### config.mk
export PLATFORM = ihp-sg13g2
export DESIGN_NAME = pipeline_hazard_ctrl_flat
export DESIGN_NICKNAME = d
export VERILOG_FILES = /design/src/rtl/pipeline_hazard_ctrl_if.sv /design/src/rtl/pipeline_hazard_ctrl.sv /design/src/flat_wrapper.sv
export SDC_FILE = /design/constraint.sdc
export NUM_CORES = 1
export LEC_CHECK = 0
export ABC_AREA = 1
export BUFFER_PORTS_ARGS = -buffer_cell sg13g2_buf_2
export CORE_MARGIN = 20
export CORE_UTILIZATION = 25
export DETAILED_ROUTE_END_ITERATION = 16
export GPL_TIMING_DRIVEN = 0
export PLACE_DENSITY = 0.44
export SYNTH_ARGS = -nofsm -noshare
export SYNTH_HDL_FRONTEND = slang
export SYNTH_SLANG_ARGS = --single-unit
### constraint.sdc
create_clock -name clk -period 1.54 [get_ports clk]
set_input_delay 0.462 -clock clk [delete_from_list [all_inputs] [get_ports clk]]
set_output_delay 0.462 -clock clk [all_outputs]
set_load 0.05 [all_outputs]
### src/rtl/pipeline_hazard_ctrl_if.sv
// Hazard-control bundle: ID/EX register tags and imem status toward the
// controller, pipeline enables and status back from it.
interface pipeline_hazard_ctrl_if #(
   parameter int CNTW = 16
);
   logic [4:0]      RsD;
   logic [4:0]      RtD;
   logic [4:0]      RtE;
   logic            MemtoRegE;
   logic            BranchD;
   logic            BranchTakenD;
   logic            imem_ready;
   logic            pc_en;
   logic            ifid_en;
   logic            ifid_rst;
   logic            idex_flush;
   logic [1:0]      state;
   logic            timeout_err;
   logic [CNTW-1:0] stall_count;

   modport master (
      output RsD, RtD, RtE, MemtoRegE, BranchD, BranchTakenD, imem_ready,
      input  pc_en, ifid_en, ifid_rst, idex_flush, state, timeout_err, stall_count
   );

   modport slave (
      input  RsD, RtD, RtE, MemtoRegE, BranchD, BranchTakenD, imem_ready,
      output pc_en, ifid_en, ifid_rst, idex_flush, state, timeout_err, stall_count
   );
endinterface

### src/rtl/pipeline_hazard_ctrl.sv
// Pipeline hazard controller: load-use stall, taken-branch flush,
// instruction-memory wait with timeout, and a saturating stall counter.
//
// state  | meaning
// S_RUN  | normal issue; Mealy resolution of load-use / branch / imem miss
// S_WAIT | waiting on instruction memory, counting consecutive miss cycles
// S_ERR  | imem timed out; pipeline frozen until reset (2'b11 behaves the same)
module pipeline_hazard_ctrl #(
   parameter int TIMEOUT = 15,
   parameter int CNTW    = 16
) (
   input  logic                  clk,
   input  logic                  rst,
   pipeline_hazard_ctrl_if.slave hz
);
   localparam int WCW = (TIMEOUT < 1) ? 1 : $clog2(TIMEOUT + 1);
   localparam logic [WCW-1:0] TMO = WCW'(TIMEOUT);

   typedef enum logic [1:0] {
      S_RUN  = 2'b00,
      S_WAIT = 2'b01,
      S_ERR  = 2'b10
   } state_t;

   state_t          r_state;
   logic [WCW-1:0]  r_wait_cnt;
   logic            r_err;
   logic [CNTW-1:0] r_stall;

   state_t          w_next;
   logic [WCW-1:0]  w_wait_nxt;
   logic            w_err_nxt;
   logic            w_lu;
   logic            w_br;
   logic            w_pc_en;
   logic            w_ifid_en;
   logic            w_ifid_rst;
   logic            w_idex_flush;

   assign w_lu = hz.MemtoRegE && (hz.RtE != 5'd0) &&
                 ((hz.RtE == hz.RsD) || (hz.RtE == hz.RtD));
   assign w_br = hz.BranchD && hz.BranchTakenD;

   // State, wait counter and sticky error register.
   always_ff @(posedge clk or negedge rst) begin
      if (!rst) begin
         r_state    <= S_RUN;
         r_wait_cnt <= '0;
         r_err      <= 1'b0;
      end else begin
         r_state    <= w_next;
         r_wait_cnt <= w_wait_nxt;
         r_err      <= w_err_nxt;
      end
   end

   // Stall-cycle counter: counts every edge with the PC held, saturates.
   always_ff @(posedge clk or negedge rst) begin
      if (!rst) begin
         r_stall <= '0;
      end else if (!w_pc_en && (r_stall != {CNTW{1'b1}})) begin
         r_stall <= r_stall + 1'b1;
      end
   end

   // Next-state and Mealy pipeline controls; reset forces the safe freeze pattern.
   always_comb begin
      w_next       = r_state;
      w_wait_nxt   = r_wait_cnt;
      w_err_nxt    = r_err;
      w_pc_en      = 1'b0;
      w_ifid_en    = 1'b0;
      w_ifid_rst   = 1'b1;
      w_idex_flush = 1'b1;
      case (r_state)
         S_RUN: begin
            if (w_lu) begin
               w_ifid_rst   = 1'b0;
            end else if (w_br) begin
               w_pc_en      = 1'b1;
               w_ifid_en    = 1'b1;
               w_idex_flush = 1'b0;
            end else if (!hz.imem_ready) begin
               w_idex_flush = 1'b0;
               w_next       = S_WAIT;
               w_wait_nxt   = WCW'(1);
            end else begin
               w_pc_en      = 1'b1;
               w_ifid_en    = 1'b1;
               w_ifid_rst   = 1'b0;
               w_idex_flush = 1'b0;
            end
         end
         S_WAIT: begin
            w_idex_flush = 1'b0;
            if (hz.imem_ready) begin
               w_pc_en    = 1'b1;
               w_ifid_en  = 1'b1;
               w_ifid_rst = 1'b0;
               w_next     = S_RUN;
               w_wait_nxt = '0;
            end else if (r_wait_cnt == TMO) begin
               w_next    = S_ERR;
               w_err_nxt = 1'b1;
            end else begin
               w_wait_nxt = r_wait_cnt + 1'b1;
            end
         end
         default: begin
            w_next    = S_ERR;
            w_err_nxt = 1'b1;
         end
      endcase
      if (!rst) begin
         w_pc_en      = 1'b0;
         w_ifid_en    = 1'b0;
         w_ifid_rst   = 1'b1;
         w_idex_flush = 1'b1;
      end
   end

   assign hz.pc_en       = w_pc_en;
   assign hz.ifid_en     = w_ifid_en;
   assign hz.ifid_rst    = w_ifid_rst;
   assign hz.idex_flush  = w_idex_flush;
   assign hz.state       = r_state;
   assign hz.timeout_err = r_err;
   assign hz.stall_count = r_stall;
endmodule

### src/flat_wrapper.sv
// flat-port wrapper written by rule: the top's interface ports become plain ports
module pipeline_hazard_ctrl_flat 
#(
   parameter int TIMEOUT = 15,
   parameter int CNTW    = 16
)
  (clk, rst, hz_RsD, hz_RtD, hz_RtE, hz_MemtoRegE, hz_BranchD, hz_BranchTakenD, hz_imem_ready, hz_pc_en, hz_ifid_en, hz_ifid_rst, hz_idex_flush, hz_state, hz_timeout_err, hz_stall_count);
  pipeline_hazard_ctrl_if #(.CNTW(CNTW)) hz_i ();
  input  logic clk;
  input  logic rst;
  input wire logic [$bits(hz_i.RsD)-1:0] hz_RsD;
  input wire logic [$bits(hz_i.RtD)-1:0] hz_RtD;
  input wire logic [$bits(hz_i.RtE)-1:0] hz_RtE;
  input wire logic [$bits(hz_i.MemtoRegE)-1:0] hz_MemtoRegE;
  input wire logic [$bits(hz_i.BranchD)-1:0] hz_BranchD;
  input wire logic [$bits(hz_i.BranchTakenD)-1:0] hz_BranchTakenD;
  input wire logic [$bits(hz_i.imem_ready)-1:0] hz_imem_ready;
  output wire logic [$bits(hz_i.pc_en)-1:0] hz_pc_en;
  output wire logic [$bits(hz_i.ifid_en)-1:0] hz_ifid_en;
  output wire logic [$bits(hz_i.ifid_rst)-1:0] hz_ifid_rst;
  output wire logic [$bits(hz_i.idex_flush)-1:0] hz_idex_flush;
  output wire logic [$bits(hz_i.state)-1:0] hz_state;
  output wire logic [$bits(hz_i.timeout_err)-1:0] hz_timeout_err;
  output wire logic [$bits(hz_i.stall_count)-1:0] hz_stall_count;
  assign hz_i.RsD = hz_RsD;
  assign hz_i.RtD = hz_RtD;
  assign hz_i.RtE = hz_RtE;
  assign hz_i.MemtoRegE = hz_MemtoRegE;
  assign hz_i.BranchD = hz_BranchD;
  assign hz_i.BranchTakenD = hz_BranchTakenD;
  assign hz_i.imem_ready = hz_imem_ready;
  assign hz_pc_en = hz_i.pc_en;
  assign hz_ifid_en = hz_i.ifid_en;
  assign hz_ifid_rst = hz_i.ifid_rst;
  assign hz_idex_flush = hz_i.idex_flush;
  assign hz_state = hz_i.state;
  assign hz_timeout_err = hz_i.timeout_err;
  assign hz_stall_count = hz_i.stall_count;
  pipeline_hazard_ctrl #(.TIMEOUT(TIMEOUT), .CNTW(CNTW)) u_core (.clk(clk), .rst(rst), .hz(hz_i));
endmodule
==> results of run 1 <==
==> metrics by stage <==
stage	total power [mW]	hold WS [ns]	cell area [um2]	TNS [ns]	instances
floorplan	1.620	0.2754	2607	-3.840	184
global placement	1.830	0.2837	2997	-8.334	227
detailed placement	1.846	0.2829	3055	-10.95	235
CTS	2.365	0.3024	3997	-2.264	318
global route	2.511	0.3202	4048	-3.682	311
finish	2.380	0.2933	4048	-1.570	311
==> cells in the mapped netlist (all sizes together) <==
| library cell | n |
|---|---|
| buf | 4 |
| o21ai | 9 |
| nor3 | 4 |
| nor2 | 13 |
| a21o | 1 |
| a21oi | 7 |
| nand3 | 23 |
| nand4 | 3 |
| nor4 | 1 |
| xor2 | 5 |
| xnor2 | 11 |
| nor2b | 6 |
| dfrbpq | 23 |
| nand2b | 7 |
| nand2 | 46 |
| inv | 21 |
==> worst max-delay path by stage <==
stage	slack (ns)	cells after the start	to
floorplan	-0.27	11	u_core.hz.stall_count[4]$_DFFE_PN0P_
global placement	-0.52	11	u_core.hz.stall_count[4]$_DFFE_PN0P_
detailed placement	-0.81	12	u_core.hz.stall_count[10]$_DFFE_PN0P_
CTS	-0.20	11	hz_ifid_rst
global route	-0.28	11	hz_ifid_rst
finish	-0.20	14	hz_pc_en
==> sequential cells by signal, summed over array words and instances, names as in the netlist <==
register	count
u_core.hz.timeout_err	1
u_core.hz.stall_count	16
u_core.hz.state	2
u_core.r_wait_cnt	4
==> kinds of logic (layout without fill, tap and decap cells) <==
| group | after synthesis | in the layout |
|---|---|---|
| flip-flops | 23 | 23 |
| AO/OA/AOI/OAI | 17 | 17 |
| XOR/XNOR | 16 | 16 |
| AND/OR/NAND/NOR | 103 | 103 |
| buffers and inverters | 25 | 152 |
==> layer usage <==
layer,track usage (%),wire [um]
Metal3,7.028,2654
Metal2,11.97,3709
Metal5,0,0
Metal4,0,139
==> worst max-delay path, stage by stage <==
cell and delay, ns:
buf_2 0.07, inv_1 0.04, nand2_1 0.03, nand3_1 0.08, nor2_1 0.07, nand2_1 0.06
nand2_2 0.04, nand2_2 0.06, nand2_2 0.04, nand2_2 0.05, nand2_2 0.06, inv_4 0.05
buf_8 0.08, buf_16 0.07
==> what timing repair did <==
action,4_1_cts,5_1_grt
resized for setup,42,20
setup buffers,100,6
pin swaps,23,18
gates cloned,0,0
endpoints found under the setup margin,20,20
==> report_power, final <==
part / internal, mW / total, mW / switching, mW
Combinational: 0.443 / 1.02 / 0.580
Clock: 0.136 / 0.273 / 0.136
Sequential: 1.01 / 1.08 / 0.0752
==> area by class of cell <==
cell class                 count  area [um2]  area share, %
multi-input combinational    136        1381          34.11
clock buffer                   7       87.09          2.151
sequential                    23        1134          28.01
timing repair buffer         119        1239          30.61
buffer                         4       78.02          1.927
clock inverter                 1       5.443         0.1345
inverter                      21       123.4          3.048
==> run metrics, run 1 <==
dpl ws=-0.8119 ns; CP max FO=3; final setup vio count=18; wire per inst=20.91 um; synthesized area=2578 um2; Simple-Gate Fraction of Synth Area=34.90%; Core Box Area=9954 um2; P_leak=391.2 nW; Final ANT Viol Nets=0; Compound-Gate Fraction of Synth Area=6.122%; Synth top area share=43.70%; Layout Utilization=40.67%; share of post-route cells with drive strength above 1=34.41%; row count=26; vias in the first global route=1678; Worst-Skew Late Latency=0.20 ns; CP Launch Type=primary input; root buffer cell=buf_4; hold path depth=1; max-cap viol count=0; crit path DAT=1.27 ns; violated checks=negative setup slack; largest net degree at the start of global routing=9; Synth area leader=dfrbpq_1; Clock Tree Buf Depth=2; Die H=141.6 um; slew margin rel.=90.30%; vias per cell=4.891; first-pass GRT wire length=10320 um; synth top area cells=dfrbpq_1 44%, nand2_1 9.6%, nand3_1 8.1%; antenna violations before repair=0; area delta synth->final=57.00%; final hold vios=0; Hold-fix buffers, CTS=0; clk slew on worst S/H paths=0.04 ns; WP data required=1.08 ns; max-fanout violation count=0; synthesized area per cell=14.01 um2; Hold Path End=u_core.hz.timeout_err$_DFFE_PN0P_; Yosys cell types=20; VDD IR-drop max=5.662 mV; setup slack after layout=-0.1953 ns; most frequent cells in the layout=66 x buf_1, 44 x buf_2, 26 x nand2_2; fmax=0.5763 GHz; mux cell area share after synthesis=0%; initial DRC count=73; DR pass1 iterations=4; Worst R2R Setup Slack=-0.11 ns; diode count=0; worst min-delay path class=reg -> reg; I/O pin total=44; DRT Wirelength=6503 um; detailed-route via count=1521; dpl hpwl=4256 um; min cycle time layout=1.735 ns; fin crit share=112.7%; Initial Util=25.90%; launch point of the critical path=hz_RtE[0]; # fillers=665; Synthesized Nets=205; global route overflow=0; # port buffers=43; Final Max Slew Viols=0; Setup crit end kind=output pin; outcome=finished, violations left; Clock Skew=0.007220 ns; GRT Total Usage=4.597%; CTS tree=done; die area=20040 um2; commonest non-fill, non-tap cell in the layout=buf_1; Crit Path Class=in -> out; reg2reg end=u_core.hz.stall_count[8]$_DFFE_PN0P_; XOR/XNOR share of the synthesized area=9.008%; cts bufs inserted=5; R2R depth=17; Sink Count=23; drc violations=0; Yosys warnings=1; RSZ-0062 raised after global routing=yes; largest family of logic cells by synthesized area=simple AND/OR/NAND/NOR gates; routability congestion estimate=0.4993; Worst R2R Start=u_core.hz.stall_count[1]$_DFFE_PN0P_; width of the die=141.6 um; hold path startpoint=u_core.hz.timeout_err$_DFFE_PN0P_; Synth Instances=184; sequential area share after synthesis=43.70%; #FFs+latches synth=23; Final nets=331; well-tap cell count=0; PD cells=587.8 nW/um2; CTS HTree Levels=2; measured slew at the worst slew-check pin=0.2433 ns
No activity file was read; power rests on OpenSTA's default activity.
==> inputs of run 2 (changes only) <==
Settings changed: MAX_ROUTING_LAYER from default to Metal4.
==> run 2 against run 1 <==
Effect of this change: the flow still finishes with violations (negative setup slack); die area did not move; utilization unchanged; combinational power is essentially flat; final area is the same.
==> run metrics, run 2 (synthesis results as in run 1) <==
row count=26 (unchanged); Clock Tree Buf Depth=2 (unchanged); Final Non-Filler Cells=311 (unchanged); cts bufs inserted=5 (unchanged); slowest stage delay, CP=0.08 ns (about the same); Final TNS setup=-1.571 ns (-0.0008500 ns); routability congestion estimate=0.6168 (+24%); Metal3 usage=7.028% (unchanged); violated checks=negative setup slack; CTS tree=done; Final ANT Viol Nets=0 (unchanged); max-cap viol count=0 (unchanged); initial DRC count=66 (-9.6%); setup slack after layout=-0.1977 ns (-0.002380 ns); width of the die=141.6 um (unchanged); crit path DAT=1.28 ns (about the same); CP max FO=3 (unchanged); Metal2 usage=12.02% (+0.047 points); DR pass1 iterations=4 (unchanged); well-tap cell count=0 (unchanged); largest net degree at the start of global routing=9 (unchanged); measured slew at the worst slew-check pin=0.2458 ns (+0.002530 ns); fin crit share=112.8% (+0.15 points); Multi-input gate area=1381 um2 (unchanged); max-fanout violation count=0 (unchanged); Sink Count=23 (unchanged); slew margin rel.=90.20% (-0.10 points); Setup crit end kind=output pin; VDD IR-drop max=5.645 mV (-0.30%); CTS HTree Levels=2 (unchanged); RSZ-0062 raised after global routing=yes; Crit Path Class=in -> out; max reg flops=16 (unchanged); commonest non-fill, non-tap cell in the layout=buf_1; post-placement cell count=235 (unchanged); Final Max Slew Viols=0 (unchanged); P_leak=391.6 nW (+0.10%); Layout Utilization=40.67% (unchanged); GRT Total Usage=6.416% (+1.8 points); most used cell, CP=nand2_2; outcome=finished, violations left; I/O pin total=44 (unchanged); design area=4048 um2 (unchanged); global route overflow=0 (unchanged); share of post-route cells with drive strength above 1=34.41% (unchanged); Metal2 Wirelength=3743 um (+0.92%); vias in the first global route=1681 (+0.18%); clk slew on worst S/H paths=0.04 ns (about the same); Power, Total=2.377 mW (about the same); Min Hold Slack=0.2942 ns (+0.0009330 ns); CP Launch Type=primary input; min cycle time layout=1.738 ns (+0.002380 ns); vias per cell=4.859 (-0.66%); DP Area=3055 um2 (unchanged); fmax=0.5755 GHz (-0.14%); first-pass GRT wire length=10370 um (+0.49%); die area=20040 um2 (unchanged); diode count=0 (unchanged); area delta synth->final=57.00% (unchanged); PD cells=587.3 nW/um2 (about the same); worst min-delay path class=reg -> reg; # port buffers=43 (unchanged); most frequent cells in the layout=66 x buf_1, 44 x buf_2, 26 x nand2_2; detailed-route via count=1511 (-0.66%); GRT Metal4 Usage=0% (unchanged); # fillers=664 (-0.15%); DRT Wirelength=6516 um (+0.20%); antenna violations before repair=0 (unchanged); Most Crowded Layer GR=Metal2; Core Box Area=9954 um2 (unchanged); wire per inst=20.95 um (+0.20%); Metal3 wire len=2656 um (about the same); CP max-delay cell=nand3_1; final setup vio count=18 (unchanged); Metal4 Wirelength=116 um (-17%); drc violations=0 (unchanged); Clock Skew=0.006832 ns (-0.0003878 ns); register area=1134 um2 (unchanged); Worst-Skew Late Latency=0.19 ns (about the same); worst path cell trace=buf_2 > inv_1 > nand2_1 > nand3_1 > nor2_1 > nand2_1 > nand2_2 > nand2_2 > nand2_2 > nand2_2 > nand2_2 > inv_4 > buf_8 > buf_16; root buffer cell=buf_4; WP data required=1.08 ns (about the same); dpl hpwl=4256 um (unchanged); Die H=141.6 um (unchanged); Hold-fix buffers, CTS=0 (unchanged); Initial Util=25.90% (unchanged); final hold vios=0 (unchanged); Final nets=331 (unchanged); dpl ws=-0.8119 ns (unchanged)
-- run 2: report_power, final --
| group | switching, mW | total, mW | internal, mW |
|---|---|---|---|
| registers | 0.0750 | 1.08 | 1.01 |
| logic | 0.580 | 1.02 | 0.443 |
| clock network | 0.134 | 0.271 | 0.136 |
| total | 0.790 | 2.38 | 1.59 |
-- run 2: per-layer routing --
metal / part of all wire [%] / vias up
Metal3: 41 / 20
Metal1: - / 868
Metal4: 1.8 / 0
Metal2: 57 / 623
Metal5: 0 / -
-- run 2: final cells by class --
| class | count | area share, % |
|---|---|---|
| Buffer | 4 | 1.927 |
| Clock buffer | 7 | 2.151 |
| Inverter | 21 | 3.048 |
| Timing Repair Buffer | 119 | 30.61 |
| Sequential cell | 23 | 28.01 |
| Multi-Input combinational cell | 136 | 34.11 |
| Clock inverter | 1 | 0.1345 |
-- run 2: repair_timing --
item | in CTS | in global routing
gates cloned | 0 | 0
resized for setup | 42 | 20
pin swaps | 23 | 18
setup endpoints to repair | 20 | 20
setup buffers | 100 | 5
-- run 2: path summary, 6_finish.rpt --
path / to / start / slack [ns] / cells after the start
worst min register to register: u_core.hz.timeout_err$_DFFE_PN0P_ / u_core.hz.timeout_err$_DFFE_PN0P_ / 0.29 / 1
worst max-delay path: hz_pc_en / hz_RtE[0] / -0.20 / 14
min in group asynchronous: u_core.hz.stall_count[4]$_DFFE_PN0P_ / rst / 0.73 / 3
worst max register to register: u_core.hz.stall_count[8]$_DFFE_PN0P_ / u_core.hz.stall_count[1]$_DFFE_PN0P_ / -0.12 / 17
worst min-delay path: u_core.hz.timeout_err$_DFFE_PN0P_ / u_core.hz.timeout_err$_DFFE_PN0P_ / 0.29 / 1
max in group asynchronous: u_core.hz.stall_count[0]$_DFFE_PN0P_ / rst / 0.67 / 3
-- run 2: worst max-delay path: cells and delay by family --
family / cells / cell delay, ns
buf+inv: 5 / 0.31
simple gates: 9 / 0.49
